==> config.mk <==
export PLATFORM = asap7
export DESIGN_NAME = div_operand_fifo
export DESIGN_NICKNAME = d
export VERILOG_FILES = /design/src/rtl/div_pkg.sv /design/src/rtl/div_fifo_mem.sv /design/src/rtl/div_operand_fifo.sv
export SDC_FILE = /design/constraint.sdc
export NUM_CORES = 1
export LEC_CHECK = 0
export ABC_AREA = 1
export BUFFER_PORTS_ARGS = -buffer_cell BUFx2_ASAP7_75t_R
export CORE_MARGIN = 2.5
export CORE_UTILIZATION = 55
export CORNER = WC
export DETAILED_ROUTE_END_ITERATION = 6
export GPL_ROUTABILITY_DRIVEN = 0
export MAX_ROUTING_LAYER = M5
export PLACE_DENSITY = 0.83
export SYNTH_ARGS = -nofsm -noshare
export SYNTH_HDL_FRONTEND = slang
export SYNTH_HIERARCHICAL = 1
export SYNTH_MINIMUM_KEEP_SIZE = 0
export SYNTH_SLANG_ARGS = --single-unit
==> constraint.sdc <==
# times in ps, capacitances in fF
create_clock -name clk -period 473 [get_ports clk]
set_input_delay 141.9 -clock clk [delete_from_list [all_inputs] [get_ports clk]]
set_output_delay 141.9 -clock clk [all_outputs]
set_load 5 [all_outputs]
==> src/rtl/div_pkg.sv <==
// div_pkg: shared defaults, entry layout and drop-counter limit for the divider operand FIFO.
package div_pkg;
  localparam int M_DEF = 3;
  localparam int N_DEF = 2;
  localparam int DEPTH_DEF = 4;
  localparam int DBZ_DROP_MAX = 255;
  typedef struct packed {
    logic [M_DEF-1:0] a;
    logic [N_DEF-1:0] b;
    logic             dbz;
  } div_entry_t;
endpackage

==> src/rtl/div_fifo_mem.sv <==
// div_fifo_mem: DEPTH x W register array, synchronous write, asynchronous read.
module div_fifo_mem
  import div_pkg::*;
#(
  parameter int DEPTH = DEPTH_DEF,
  parameter int W = $bits(div_entry_t),
  parameter int AW = $clog2(DEPTH)
) (
  input  logic          clk,
  input  logic          we_i,
  input  logic [AW-1:0] waddr_i,
  input  logic [W-1:0]  wdata_i,
  input  logic [AW-1:0] raddr_i,
  output logic [W-1:0]  rdata_o
);
  logic [W-1:0] mem_q [DEPTH];
  always_ff @(posedge clk) if (we_i) mem_q[waddr_i] <= wdata_i;
  assign rdata_o = mem_q[raddr_i];
endmodule

==> src/rtl/div_operand_fifo.sv <==
// div_operand_fifo: valid/ready operand FIFO in front of the unsigned divider.
// Define DIV_OPFIFO_DBZ_FILTER_EN to drop zero-divisor pairs and count them on dbz_drops.
module div_operand_fifo
  import div_pkg::*;
#(
  parameter int M = M_DEF,
  parameter int N = N_DEF,
  parameter int DEPTH = DEPTH_DEF
) (
  input  logic                     clk,
  input  logic                     rst_n,
  input  logic                     in_valid,
  output logic                     in_ready,
  input  logic [M-1:0]             in_a,
  input  logic [N-1:0]             in_b,
  output logic                     out_valid,
  input  logic                     out_ready,
  output logic [M-1:0]             out_a,
  output logic [N-1:0]             out_b,
  output logic                     out_dbz,
`ifdef DIV_OPFIFO_DBZ_FILTER_EN
  output logic [7:0]               dbz_drops,
`endif
  output logic [$clog2(DEPTH):0]   count
);
  localparam int AW = $clog2(DEPTH);
  localparam int CW = AW + 1;
  localparam int W = M + N + 1;
  logic [AW-1:0] wr_ptr_q, wr_ptr_d, rd_ptr_q, rd_ptr_d;
  logic [CW-1:0] count_q, count_d;
  logic          push, pop, in_dbz, wr_en;
  logic [W-1:0]  rdata;
  assign in_ready  = count_q != CW'(DEPTH);
  assign out_valid = count_q != '0;
  assign push      = in_valid && in_ready;
  assign pop       = out_valid && out_ready;
  assign in_dbz    = in_b == '0;
`ifdef DIV_OPFIFO_DBZ_FILTER_EN
  logic [7:0] drops_q, drops_d;
  assign wr_en     = push && !in_dbz;
  assign drops_d   = (push && in_dbz && drops_q != 8'(DBZ_DROP_MAX)) ? drops_q + 8'd1 : drops_q;
  assign dbz_drops = drops_q;
  assign out_dbz   = 1'b0;
  always_ff @(posedge clk or negedge rst_n)
    if (!rst_n) drops_q <= '0;
    else drops_q <= drops_d;
`else
  assign wr_en   = push;
  assign out_dbz = out_valid && rdata[0];
`endif
  assign wr_ptr_d = wr_en ? wr_ptr_q + AW'(1) : wr_ptr_q;
  assign rd_ptr_d = pop ? rd_ptr_q + AW'(1) : rd_ptr_q;
  assign count_d  = count_q + CW'(wr_en) - CW'(pop);
  always_ff @(posedge clk or negedge rst_n)
    if (!rst_n) begin
      wr_ptr_q <= '0;
      rd_ptr_q <= '0;
      count_q  <= '0;
    end else begin
      wr_ptr_q <= wr_ptr_d;
      rd_ptr_q <= rd_ptr_d;
      count_q  <= count_d;
    end
  div_fifo_mem #(.DEPTH(DEPTH), .W(W), .AW(AW)) u_mem (
    .clk     (clk),
    .we_i    (wr_en),
    .waddr_i (wr_ptr_q),
    .wdata_i ({in_a, in_b, in_dbz}),
    .raddr_i (rd_ptr_q),
    .rdata_o (rdata)
  );
  // Head is forced to zero while empty so reset and idle outputs are clean.
  assign out_a = out_valid ? rdata[W-1 -: M] : '0;
  assign out_b = out_valid ? rdata[N:1] : '0;
  assign count = count_q;
endmodule

== Word level (Yosys, flattened, before mapping) ==
Memories as Yosys holds them, arrays and structs flattened.
Index checks and enable logic that the tools add are counted.

* Register bits: 7
* Memory bits (writable): 24
* Input bits: 9
* Output and inout bits: 11
* Logic and storage cells: 18
* Memories kept: 1

* Add/sub/neg operators: 4
* Eq/ne operators: 1
* Multiplexer cells: 4
* Reductions and logical operators: 5

{| class="wikitable"
|+ Memory list
! name !! depth !! width !! read ports !! clocked after memory_dff !! wr ports !! line !! source
|-
| u_mem.mem_q || 4 || 6 || 1 || 0 || 1 || div_fifo_mem.sv:16 || <nowiki>logic [W-1:0] mem_q [DEPTH];</nowiki>
|}

{| class="wikitable"
|+ Operator list
! cell !! number
|-
| adder 2 x 1 -> 2 bit (second input constant) || 2
|-
| adder 3 x 1 -> 3 bit || 1
|-
| logical AND 1 bit || 3
|-
| 2-to-1 mux 3 bit || 1
|-
| inequality test 3 bit (second input constant) || 1
|-
| nonzero test 3 bit || 1
|-
| subtractor 3 x 1 -> 3 bit || 1
|-
| zero test 2 bit || 1
|-
| 2-to-1 mux 1 bit || 2
|-
| 2-to-1 mux 2 bit || 1
|}

== Longest topological paths before layout ==
Gate-level depths: netlist (run 1).

* Word-level depth: 4
* Mapped depth: 8
* Mapped depth without buffers: 7

== Cells and area by module ==
The synthesis (run 1) kept the hierarchy.

{| class="wikitable"
|+ By module, submodules not included
! module !! instances !! cells each !! area an instance (um2) !! sequential area each (um2)
|-
| div_fifo_mem || 1 || 176 || 23.036 || 6.998
|-
| div_operand_fifo || 1 || 42 || 6.182 || 2.654
|}

== Worst setup path after synthesis (run 1) ==
Ideal clock, no wire load.

* Path kind: reg2out
* From: register rd_ptr_q[0]
* To: output out_a[0]
* Data arrival time: 309.4 ps
* Required time: 331.1 ps
* Setup slack: 21.7 ps
* Stages on the path, launching flop included: 8
* Path buffers: 1
* Cell sequence: DFFASRHQNx1 INVx1 INVx2 BUFx6f NOR2x1 NOR2x1 NOR2x1 AND2x2

* Cells in the longest elaborated chain, start to end: 2

{| class="wikitable"
|+ RTL lines
! item !! line !! source
|-
| start, declared || div_operand_fifo.sv:29 || <nowiki>logic [AW-1:0] wr_ptr_q, wr_ptr_d, rd_ptr_q, rd_ptr_d;</nowiki>
|-
| start signal, assigned || div_operand_fifo.sv:61 || <nowiki>rd_ptr_q <= rd_ptr_d;</nowiki>
|-
| memory (4 x 6 bit) || - ||
|-
| named net rdata[3] || div_operand_fifo.sv:32 || <nowiki>logic [W-1:0] rdata;</nowiki>
|-
| 2-to-1 mux 3 bit || div_operand_fifo.sv:73 || <nowiki>assign out_a = out_valid ? rdata[W-1 -: M] : '0;</nowiki>
|-
| end, declared || div_operand_fifo.sv:18 || <nowiki>output logic [M-1:0] out_a,</nowiki>
|}

The timed path passes the listed nets, and every way through them passes these cells.

== Worst setup path after layout (run 1) ==
* From: register rd_ptr_q[0]
* To: output out_a[1]

The elaborated chain is that of the path after synthesis.

==> key figures, run 1 <==
Cells and area
  – Nets@finish: 268
  – Area Overhead vs Synth: 15.5%
  – Fillers: 270
  – Antenna cells: 0
  – Non-Filler Instances: 311
  – Layout cell share with drive strength beyond 1: 0.332
  – Final core utilization: 0.664

Clock network
  – CTS Buffer Depth: 2
  – Clk pin slew, worst setup/hold paths: 53 ps
  – Clock Tree Root: BUFx2
  – CTS tree: built
  – Num CTS Buffers: 5
  – Htree depth: 2
  – Sink Count: 31
  – Hold-fix buffers at CTS: 0
  – Skew-Pair Late Insertion Delay: 78 ps

Critical path
  – Crit-path leading delay family: buffers and inverters
  – R2r setup slk: 20 ps
  – Worst path arrival time: 392 ps
  – Crit start category: flop
  – Critical path, cell by cell: INVx2, BUFx6f, OAI21x1, NOR2x1, NOR2x1, AND2x2, BUFx6f
  – Slowest stage delay, CP: 109 ps
  – RR Startpoint: count[1]
  – Reg-to-reg endpoint: u_mem/mem_q[2][4]
  – CP Class: flop to output pin
  – Critical Path Sink Type: output pin
  – CP Buf/Inv Count: 3
  – Slowest CP cell: DFFASRHQNx1
  – Critical path required time: 331 ps
  – R2R depth: 8
  – Critical Path Fanout Max: 6

Flow run
  – Max Cap Viol: 0

Drt
  – DRC errors left: 0
  – Routed via count: 1726
  – Initial DRT Pass Iterations: 3
  – M2 WL: 196 microns
  – DR WL/cell: 1.49 microns
  – M3 wire len: 216 microns
  – M4 wire length: 27 microns
  – 1st-iter DRT viols: 71
  – Final ANT Viol Nets: 0
  – Via/cell ratio: 5.55
  – Drt total wl: 463 microns

Global route
  – Vias in the first global route: 1673
  – GRT Overall Usage: 0.0530
  – Global-route wire length before repair: 798 microns
  – GRT overflow: 0
  – Largest net degree at the start of global routing: 21

Placement
  – Place WS: 21.3 ps
  – Dpl hpwl: 347 microns
  – Placed Cells incl. Taps: 292
  – PortBufs: 19

STA
  – RSZ-0062 raised after global routing: true
  – Fin. Hold Viols: 0
  – Final TNS setup: -330 ps
  – Slew HR: 0.347
  – Clk_skew: 7.82 ps
  – Max Slew Vio Count: 0
  – Fmax: 1.87 GHz
  – Setup slack after layout: -60.4 ps
  – Worst-Margin Slew: 209 ps
  – Crit share post-route: 1.13
  – Min Tclk post-route: 533 ps
  – Final Setup Violations: 6

Floorplanning
  – Initial core utilization: 0.575
  – IO Count: 20
  – Row count: 26
  – Die Ht: 12.3 microns
  – DIE AREA: 151 sq um
  – Core Region: 50.8 sq um
  – Die Width: 12.3 microns

Hold path
  – Worst min path class: input port to async pin

Power and ir drop
  – Peak supply drop: 0.00287 V
  – Static leakage: 333 nW
  – Switching Power: 0.229 mW
  – Combinational share of power: 0.641
  – Switching share of power: 0.464
  – Power Density: 14600 mW/mm^2
  – Seq pwr share: 0.278
  – Clk pwr share: 0.081
  – Internal power component: 0.264 mW

Synth
  – Yosys Warn Count: 33
  – Mean post-synth cell area: 0.134 sq um
  – Mapped Area: 29.2 sq um
  – Primary FF master, synth: DFFHQNx1
  – Distinct cells, synth: 23
  – Seq/Total Area, Yosys: 0.330
  – FF+latch count, synth: 31
  – Syn Inst Count: 218
  – Asr flop ratio synth: 0.226

Run status
  – Failing checks: negative setup slack
  – Status: complete, but fails checks
-- cells in the final DEF, fill, tap and decap left out --
cell type / synthesis / final
NAND3x1: 10 / 10
BUFx2: 0 / 23
INVx3: 0 / 3
NAND2x2: 15 / 15
INVx4: 2 / 5
AND2x2: 6 / 6
TIEHIx1: 1 / 7
NAND3x2: 2 / 2
INVx1: 37 / 33
OR3x1: 1 / 1
XNOR2x2: 1 / 1
BUFx10: 0 / 1
NOR2x2: 1 / 1
XOR2x1: 2 / 2
NOR2x1: 35 / 35
BUFx6f: 4 / 10
BUFx3: 1 / 7
INVx2: 6 / 7
FAx1: 1 / 1
OAI21x1: 50 / 50
DFFASRHQNx1: 7 / 7
NAND2x1: 3 / 3
DFFHQNx1: 24 / 24
XOR2x2: 5 / 5
-- cells in the mapped netlist, types with 2 or more instances --
cell type	n	share of area
OAI21x1	50	0.20
INVx1	37	0.055
NOR2x1	35	0.10
DFFHQNx1	24	0.24
NAND2x2	15	0.075
NAND3x1	10	0.055
DFFASRHQNx1	7	0.091
AND2x2	6	0.018
INVx2	6	0.012
XOR2x2	5	0.027
BUFx6f	4	0.020
BUFx12f	3	0.027
NAND2x1	3	0.0090
INVx4	2	0.0060
NAND3x2	2	0.020
XOR2x1	2	0.012
-- power by group through the flow --
stage	logic, mW	clock network [mW]	registers, mW
6_report	0.317	0.0401	0.137
5_1_grt	0.332	0.0428	0.140
4_1_cts	0.309	0.0404	0.138
3_5_place_dp	0.279	0	0.141
3_3_place_gp	0.277	0	0.141
2_1_floorplan	0.259	0	0.139
-- per-layer routing --
layer | vias to the layer above | GRT usage | part of all wire
M4 | 19 | 0.0159 | 0.058
M5 | 0 | 0.0186 | 0.050
M2 | 930 | 0.0919 | 0.42
M1 | 727 | - | -
M3 | 50 | 0.0731 | 0.47
M7 | - | - | 0
M6 | 0 | - | 0
-- cells by family after synthesis --
group                    Yosys count  synth area share
AO/OA/AOI/OAI                     50             0.200
XOR/XNOR                           8            0.0449
adder cells (fa/ha/maj)            1           0.00699
buffers and inverters             54             0.127
flip-flops                        31             0.330
other                              1           0.00150
AND/OR/NAND/NOR                   73             0.289
-- final cells by class --
| class | count | area (sq um) | area share |
|---|---|---|---|
| Multi-Input combinational cell | 132 | 15.8 | 0.468 |
| Tap cell | 52 | 1.52 | 0.0449 |
| Tie cell | 7 | 0.306 | 0.00908 |
| Timing Repair inverter | 1 | 0.0729 | 0.00216 |
| Timing Repair Buffer | 35 | 3.38 | 0.100 |
| Inverter | 45 | 2.26 | 0.0670 |
| Clock buffer | 6 | 0.569 | 0.0169 |
| Sequential cell | 31 | 9.65 | 0.286 |
| Clock inverter | 2 | 0.175 | 0.00519 |
-- timing repair --
item	in CTS	in global routing
setup buffers	4	5
gates cloned	2	0
pin swaps	4	7
resized for setup	29	8
setup endpoints to repair	8	8
-- worst max path at each step --
stage,startpoint,end,depth (start not counted)
after global routing,rd_ptr_q[0],out_b[1],7
after floorplan,rd_ptr_q[0],out_a[0],7
final,rd_ptr_q[0],out_a[1],7
after detailed placement,rd_ptr_q[0],out_b[1],7
after CTS,rd_ptr_q[0],out_a[1],7
after global placement,rd_ptr_q[0],out_a[2],7
-- stage by stage --
| step | total power, mW | cell area (sq um) | hold slack [ps] |
|---|---|---|---|
| 2_1_floorplan | 0.398 | 29.5 | 94.8 |
| 6_report | 0.494 | 33.7 | 49.3 |
| 3_3_place_gp | 0.418 | 31.4 | 96.8 |
| 4_1_cts | 0.487 | 33.2 | 46.7 |
| 5_1_grt | 0.515 | 33.7 | 39.1 |
| 3_5_place_dp | 0.421 | 31.4 | 97.9 |
-- registers in the layout, summed over array words and instances, names as in the netlist --
| name | count |
|---|---|
| wr_ptr_q | 2 |
| u_mem/mem_q | 24 |
| rd_ptr_q | 2 |
| count | 3 |
No activity file was read; power rests on OpenSTA's default activity.
==> run 2, diff against run 1 <==
--- a/config.mk
+++ b/config.mk
@@ -13,7 +13,7 @@
 export DETAILED_ROUTE_END_ITERATION = 6
 export GPL_ROUTABILITY_DRIVEN = 0
 export MAX_ROUTING_LAYER = M5
-export PLACE_DENSITY = 0.83
+export PLACE_DENSITY = 0.76
 export SYNTH_ARGS = -nofsm -noshare
 export SYNTH_HDL_FRONTEND = slang
 export SYNTH_HIERARCHICAL = 1
==> constraint.sdc (replaced) <==
# times in ps, capacitances in fF
create_clock -name clk -period 473 [get_ports clk]
set_input_delay 47.3 -clock clk [delete_from_list [all_inputs] [get_ports clk]]
set_output_delay 47.3 -clock clk [all_outputs]
set_load 5 [all_outputs]
==> key figures, run 2 (synthesized netlist as in run 1, its figures left out) <==
STA
  – Min Tclk post-route: 456 ps (was 533 ps)
  – Worst-Margin Slew: 154 ps (was 209 ps)
  – Setup slack after layout: 17.1 ps (was -60.4 ps)
  – Final Setup Violations: 0 (was 6)
  – Clk_skew: 7.82 ps (about the same)
  – Crit share post-route: 0.964 (was 1.13)
  – Fin. Hold Viols: 0 (unchanged)
  – Max Slew Vio Count: 0 (unchanged)
  – Slew HR: 0.518 (was 0.347)
  – Final TNS setup: 0 ps (was -330 ps)
  – RSZ-0062 raised after global routing: false (was true)
  – Fmax: 2.19 GHz (was 1.87 GHz)

Placement
  – PortBufs: 19 (unchanged)
  – Placed Cells incl. Taps: 291 (was 292)
  – Dpl hpwl: 370 microns (was 347 microns)
  – Place WS: 25.0 ps (was 21.3 ps)

Global route
  – Largest net degree at the start of global routing: 20 (was 21)
  – GRT overflow: 0 (unchanged)
  – GRT Overall Usage: 0.0534 (was 0.0530)
  – Vias in the first global route: 1699 (was 1673)
  – Global-route wire length before repair: 795 microns (was 798 microns)

Cells and area
  – Non-Filler Instances: 301 (was 311)
  – Commonest non-fill, non-tap cells in the layout: OAI21x1 (50), INVx1 (35), NOR2x1 (35), BUFx2 (32), DFFHQNx1 (24) (was OAI21x1 (50), NOR2x1 (35), INVx1 (33), DFFHQNx1 (24), BUFx2 (23))
  – Area Overhead vs Synth: 9.68% (was 15.5%)
  – Fillers: 287 (was 270)
  – Commonest non-fill, non-tap cell in the layout: OAI21x1 (unchanged)
  – Layout cell share with drive strength beyond 1: 0.297 (was 0.332)
  – Nets@finish: 259 (was 268)
  – Largest register by flop count: u_mem/mem_q (unchanged)
  – Antenna cells: 0 (unchanged)
  – Max reg flops: 24 (unchanged)

Critical path
  – Top cell by count, worst path: NAND2x2
  – Critical path required time: 524 ps (was 331 ps)
  – CP Buf/Inv Count: 2 (was 3)
  – Slowest CP cell: DFFASRHQNx1 (unchanged)
  – CP Class: flop to flop (was flop to output pin)
  – Worst path arrival time: 507 ps (was 392 ps)
  – Critical Path Fanout Max: 12 (was 6)
  – Crit start category: flop (unchanged)
  – Slowest stage delay, CP: 124 ps (was 109 ps)
  – R2r setup slk: 17 ps (was 20 ps)
  – Critical Path Sink Type: flop (was output pin)
  – Crit-path leading delay family: simple AND/OR/NAND/NOR gates (was buffers and inverters)
  – Critical path, cell by cell: NAND2x2, OAI21x1, INVx1, INVx2, NOR2x2, NAND3x1, NAND2x2 (was INVx2, BUFx6f, OAI21x1, NOR2x1, NOR2x1, AND2x2, BUFx6f)

Drt
  – Initial DRT Pass Iterations: 2 (was 3)
  – Final ANT Viol Nets: 0 (unchanged)
  – DR WL/cell: 1.59 microns (was 1.49 microns)
  – M3 wire len: 243 microns (was 216 microns)
  – Routed via count: 1762 (was 1726)
  – Drt total wl: 478 microns (was 463 microns)
  – Via/cell ratio: 5.85 (was 5.55)
  – 1st-iter DRT viols: 28 (was 71)
  – DR top layer: M5 (unchanged)
  – M4 wire length: 33 microns (was 27 microns)
  – DRC errors left: 0 (unchanged)
  – M2 WL: 182 microns (was 196 microns)

Hold path
  – Worst min path class: input port to async pin (unchanged)

Flow run
  – Max Cap Viol: 0 (unchanged)

Clock network
  – CTS Buffer Depth: 2 (unchanged)
  – Num CTS Buffers: 5 (unchanged)
  – Sink Count: 31 (unchanged)
  – Clk pin slew, worst setup/hold paths: 47 ps (was 53 ps)
  – Skew-Pair Late Insertion Delay: 75 ps (was 78 ps)
  – Clock Tree Root: BUFx2 (unchanged)
  – CTS tree: built (unchanged)
  – Htree depth: 2 (unchanged)

Floorplanning
  – Core Region: 50.8 sq um (unchanged)
  – Initial core utilization: 0.575 (unchanged)
  – Die Width: 12.3 microns (unchanged)
  – Die Ht: 12.3 microns (unchanged)
  – Row count: 26 (unchanged)
  – DIE AREA: 151 sq um (unchanged)
  – IO Count: 20 (unchanged)

Power and ir drop
  – Peak supply drop: 0.00285 V (was 0.00287 V)
  – Static leakage: 294 nW (was 333 nW)
  – Power Density: 14000 mW/mm^2 (was 14600 mW/mm^2)

Run status
  – Status: complete, no violations (was complete, but fails checks)
run 2: changes by cell type in the layout (fill, tap and decap cells not counted):
cell / before / now
BUFx6f: 10 / 1
INVx3: 3 / 0
BUFx10: 1 / 0
INVx4: 5 / 3
INVx1: 33 / 35
BUFx3: 7 / 1
BUFx2: 23 / 32
run 2: per-stage QoR:
stage / hold WS [ps] / instance area [sq um] / total power [mW] / utilization
global route: 4.01 / 32.0 / 0.468 / 0.631
detailed placement: 49.3 / 31.3 / 0.421 / 0.615
global placement: 49.5 / 31.3 / 0.419 / 0.615
floorplan: 19.1 / 29.5 / 0.398 / -
CTS: 5.38 / 32.0 / 0.451 / 0.630
finish: 5.52 / 32.0 / 0.448 / 0.631
run 2: worst paths after layout:
check	to	from	cells after the start
worst max-delay path	u_mem/mem_q[2][1]	count[1]	7
worst min-delay path	wr_ptr_q[0]	rst_n	3
worst max register to register	u_mem/mem_q[2][1]	count[1]	7
worst min register to register	u_mem/mem_q[1][3]	u_mem/mem_q[1][3]	3
max in group asynchronous	rd_ptr_q[0]	rst_n	3
min in group clk	u_mem/mem_q[3][5]	in_a[2]	3
run 2: worst reg2reg max path, stage delays in order, from the launching register on:
cell	delay, ps
DFFASRHQNx1	124
NAND2x2	38
OAI21x1	36
INVx1	62
INVx2	29
NOR2x2	76
NAND3x1	44
NAND2x2	23
run 2: timing repair:
action / 4_1_cts / 5_1_grt
cloned: 0 / 0
setup buffers: 1 / 0
endpoints found under the hold margin: 7 / 0
hold buffers: 2 / 0
gates resized for setup: 2 / 2
endpoints found under the setup margin: 6 / 3
run 2: power breakdown:
part	total (mW)	leakage [nW]	internal [mW]	switching, mW
Sequential	0.137	88.0	0.115	0.0222
Combinational	0.280	200	0.103	0.177
Clock	0.0308	6.60	0.0116	0.0191
run 2: layout make-up:
cell class	instances	area, sq um	area share
clock buffers	7	0.510	0.0159
flip-flops and latches	31	9.65	0.301
multi-input cells	132	15.8	0.493
well taps	52	1.52	0.0473
repair buffers	27	2.06	0.0641
inverters	45	2.20	0.0687
tie cells	7	0.306	0.00955
run 2: per-layer routing:
layer / vias up / global-route usage
M1: 707 / -
M2: 970 / 0.0833
M3: 67 / 0.0831
M4: 18 / 0.0199
M5: 0 / 0.0127
M6: 0 / -
M7: - / -
==> run 3, diff against run 2 <==
--- a/config.mk
+++ b/config.mk
@@ -8,12 +8,12 @@
 export ABC_AREA = 1
 export BUFFER_PORTS_ARGS = -buffer_cell BUFx2_ASAP7_75t_R
 export CORE_MARGIN = 2.5
-export CORE_UTILIZATION = 55
+export CORE_UTILIZATION = 50
 export CORNER = WC
 export DETAILED_ROUTE_END_ITERATION = 6
 export GPL_ROUTABILITY_DRIVEN = 0
 export MAX_ROUTING_LAYER = M5
-export PLACE_DENSITY = 0.76
+export PLACE_DENSITY = 0.71
 export SYNTH_ARGS = -nofsm -noshare
 export SYNTH_HDL_FRONTEND = slang
 export SYNTH_HIERARCHICAL = 1
==> key figures, run 3 (synthesized netlist as in run 1, its figures left out) <==
Critical path
  – Worst path arrival time: 407 ps (was 507 ps)
  – CP startpoint: rd_ptr_q[1] (was count[1])
  – RR Startpoint: count[1] (unchanged)
  – CP Class: flop to output pin (was flop to flop)
  – Slowest CP cell: DFFASRHQNx1 (unchanged)
  – Critical path, cell by cell: INVx1, BUFx2, OAI21x1, NOR2x1, NOR2x1, AND2x2, BUFx2 (was NAND2x2, OAI21x1, INVx1, INVx2, NOR2x2, NAND3x1, NAND2x2)
  – Crit start category: flop (unchanged)
  – Reg-to-reg endpoint: u_mem/mem_q[2][5] (was u_mem/mem_q[2][1])
  – Critical path required time: 426 ps (was 524 ps)
  – CP Buf/Inv Count: 3 (was 2)
  – Critical Path Fanout Max: 6 (was 12)
  – Slowest stage delay, CP: 93 ps (was 124 ps)
  – Critical path depth in cells: 7 (unchanged)
  – R2R depth: 7 (unchanged)
  – Critical Path Sink Type: output pin (was flop)
  – Crit-path leading delay family: buffers and inverters (was simple AND/OR/NAND/NOR gates)
  – R2r setup slk: 42 ps (was 17 ps)
  – Critical path endpoint: out_dbz (was u_mem/mem_q[2][1])

Drt
  – Routed via count: 1661 (was 1762)
  – M4 wire length: 18 microns (was 33 microns)
  – M2 WL: 194 microns (was 182 microns)
  – Drt total wl: 458 microns (was 478 microns)
  – 1st-iter DRT viols: 29 (was 28)
  – Final ANT Viol Nets: 0 (unchanged)
  – Via/cell ratio: 5.46 (was 5.85)
  – M3 wire len: 227 microns (was 243 microns)
  – Initial DRT Pass Iterations: 4 (was 2)
  – DR WL/cell: 1.51 microns (was 1.59 microns)
  – DRC errors left: 0 (unchanged)

STA
  – Worst-Margin Slew: 157 ps (was 154 ps)
  – RSZ-0062 raised after global routing: false (unchanged)
  – Max Slew Vio Count: 0 (unchanged)
  – Min Tclk post-route: 454 ps (was 456 ps)
  – Setup slack after layout: 19.1 ps (was 17.1 ps)
  – Fin. Hold Viols: 0 (unchanged)
  – Final TNS setup: 0 ps (unchanged)
  – Fin Hold WS: 6.12 ps (was 5.52 ps)
  – Slew HR: 0.508 (was 0.518)
  – Fmax: 2.20 GHz (was 2.19 GHz)
  – Clk_skew: 5.80 ps (was 7.82 ps)
  – Crit share post-route: 0.960 (was 0.964)
  – Final Setup Violations: 0 (unchanged)

Cells and area
  – Fillers: 322 (was 287)
  – Layout cell share with drive strength beyond 1: 0.296 (was 0.297)
  – Commonest non-fill, non-tap cells in the layout: OAI21x1 (50), INVx1 (36), NOR2x1 (35), BUFx2 (31), DFFHQNx1 (24) (was OAI21x1 (50), INVx1 (35), NOR2x1 (35), BUFx2 (32), DFFHQNx1 (24))
  – Non-Filler Instances: 304 (was 301)
  – Area Overhead vs Synth: 10.3% (was 9.68%)
  – Commonest non-fill, non-tap cell in the layout: OAI21x1 (unchanged)
  – Post-route cell area: 32.2 sq um (was 32.0 sq um)
  – Nets@finish: 259 (unchanged)
  – Largest register by flop count: u_mem/mem_q (unchanged)
  – Max reg flops: 24 (unchanged)
  – Antenna cells: 0 (unchanged)
  – Final core utilization: 0.585 (was 0.631)

Clock network
  – Clock Tree Root: BUFx2 (unchanged)
  – CTS Buffer Depth: 2 (unchanged)
  – Num CTS Buffers: 5 (unchanged)
  – CTS tree: built (unchanged)
  – Clk pin slew, worst setup/hold paths: 43 ps (was 47 ps)
  – Htree depth: 2 (unchanged)
  – Skew-Pair Late Insertion Delay: 75 ps (about the same)
  – Sink Count: 31 (unchanged)

Global route
  – Global-route wire length before repair: 776 microns (was 795 microns)
  – Largest net degree at the start of global routing: 20 (unchanged)
  – GRT Overall Usage: 0.0488 (was 0.0534)
  – GRT overflow: 0 (unchanged)
  – Vias in the first global route: 1673 (was 1699)

Placement
  – Place WS: 53.7 ps (was 25.0 ps)
  – Dpl hpwl: 369 microns (was 370 microns)
  – Placed Cells incl. Taps: 293 (was 291)
  – Post-place instance area: 31.3 sq um (unchanged)
  – PortBufs: 19 (unchanged)

Floorplanning
  – Core Region: 55.1 sq um (was 50.8 sq um)
  – IO Count: 20 (unchanged)
  – Row count: 27 (was 26)
  – Die Ht: 12.6 microns (was 12.3 microns)
  – Initial core utilization: 0.530 (was 0.575)
  – Die Width: 12.6 microns (was 12.3 microns)
  – DIE AREA: 160 sq um (was 151 sq um)

Power and ir drop
  – Power consumption: 0.451 mW (was 0.448 mW)
  – Power Density: 14000 mW/mm^2 (about the same)
  – Peak supply drop: 0.00282 V (was 0.00285 V)
  – Static leakage: 296 nW (was 294 nW)

Hold path
  – Worst min path class: input port to async pin (unchanged)

Flow run
  – Max Cap Viol: 0 (unchanged)

Run status
  – Status: complete, no violations (unchanged)
==> run 3: cell types whose count changed in the layout (fill, tap and decap cells not counted) <==
cell | before | now
BUFx4f | 0 | 2
BUFx2 | 32 | 31
INVx1 | 35 | 36
INVx2 | 7 | 6
INVx3 | 0 | 1
INVx4 | 3 | 2
==> run 3: report_power, final <==
part | switching [mW] | total (mW) | internal, mW
Sequential | 0.0229 | 0.138 | 0.115
Clock | 0.0202 | 0.0362 | 0.0160
Combinational | 0.175 | 0.277 | 0.102
==> run 3: what timing repair did <==
| action | CTS | global route |
|---|---|---|
| hold buffers | 2 | 0 |
| pin swaps | 0 | 0 |
| endpoints found under the hold margin | 7 | 0 |
| endpoints found under the setup margin | 6 | 4 |
| gates resized for setup | 1 | 4 |
| setup buffers | 1 | 0 |
==> run 3: worst reg2reg max path: stages, from the launching register on <==
cell	delay [ps]
DFFASRHQNx1	123
NAND2x2	38
OAI21x1	22
INVx1	53
INVx2	28
NOR2x2	74
NAND3x1	50
NAND2x2	22
==> run 3: how the worst min path moves through the flow <==
stage          start     endpoint  slack (ps)
5_1_grt        rst_n  wr_ptr_q[1]           3
2_1_floorplan  rst_n     count[0]          19
6_report       rst_n  wr_ptr_q[1]           6
4_1_cts        rst_n  rd_ptr_q[0]           4
3_3_place_gp   rst_n  rd_ptr_q[0]          49
3_5_place_dp   rst_n  rd_ptr_q[0]          49
==> run 3: routing by layer <==
layer  GRT usage  part of all wire  up-vias
M7             -                 0        -
M6             -                 0        0
M5        0.0153             0.039        0
M4        0.0147             0.039       23
M3        0.0732              0.50       44
M2        0.0787              0.42      885
M1             -                 -      709
==> run 3: layout make-up <==
type | instances | area, sq um | area share
clock buffers | 8 | 0.671 | 0.0208
tie cells | 7 | 0.306 | 0.00950
repair buffers | 27 | 2.06 | 0.0638
flip-flops and latches | 31 | 9.65 | 0.299
inverters | 45 | 2.17 | 0.0674
multi-input cells | 132 | 15.8 | 0.490
well taps | 54 | 1.57 | 0.0488
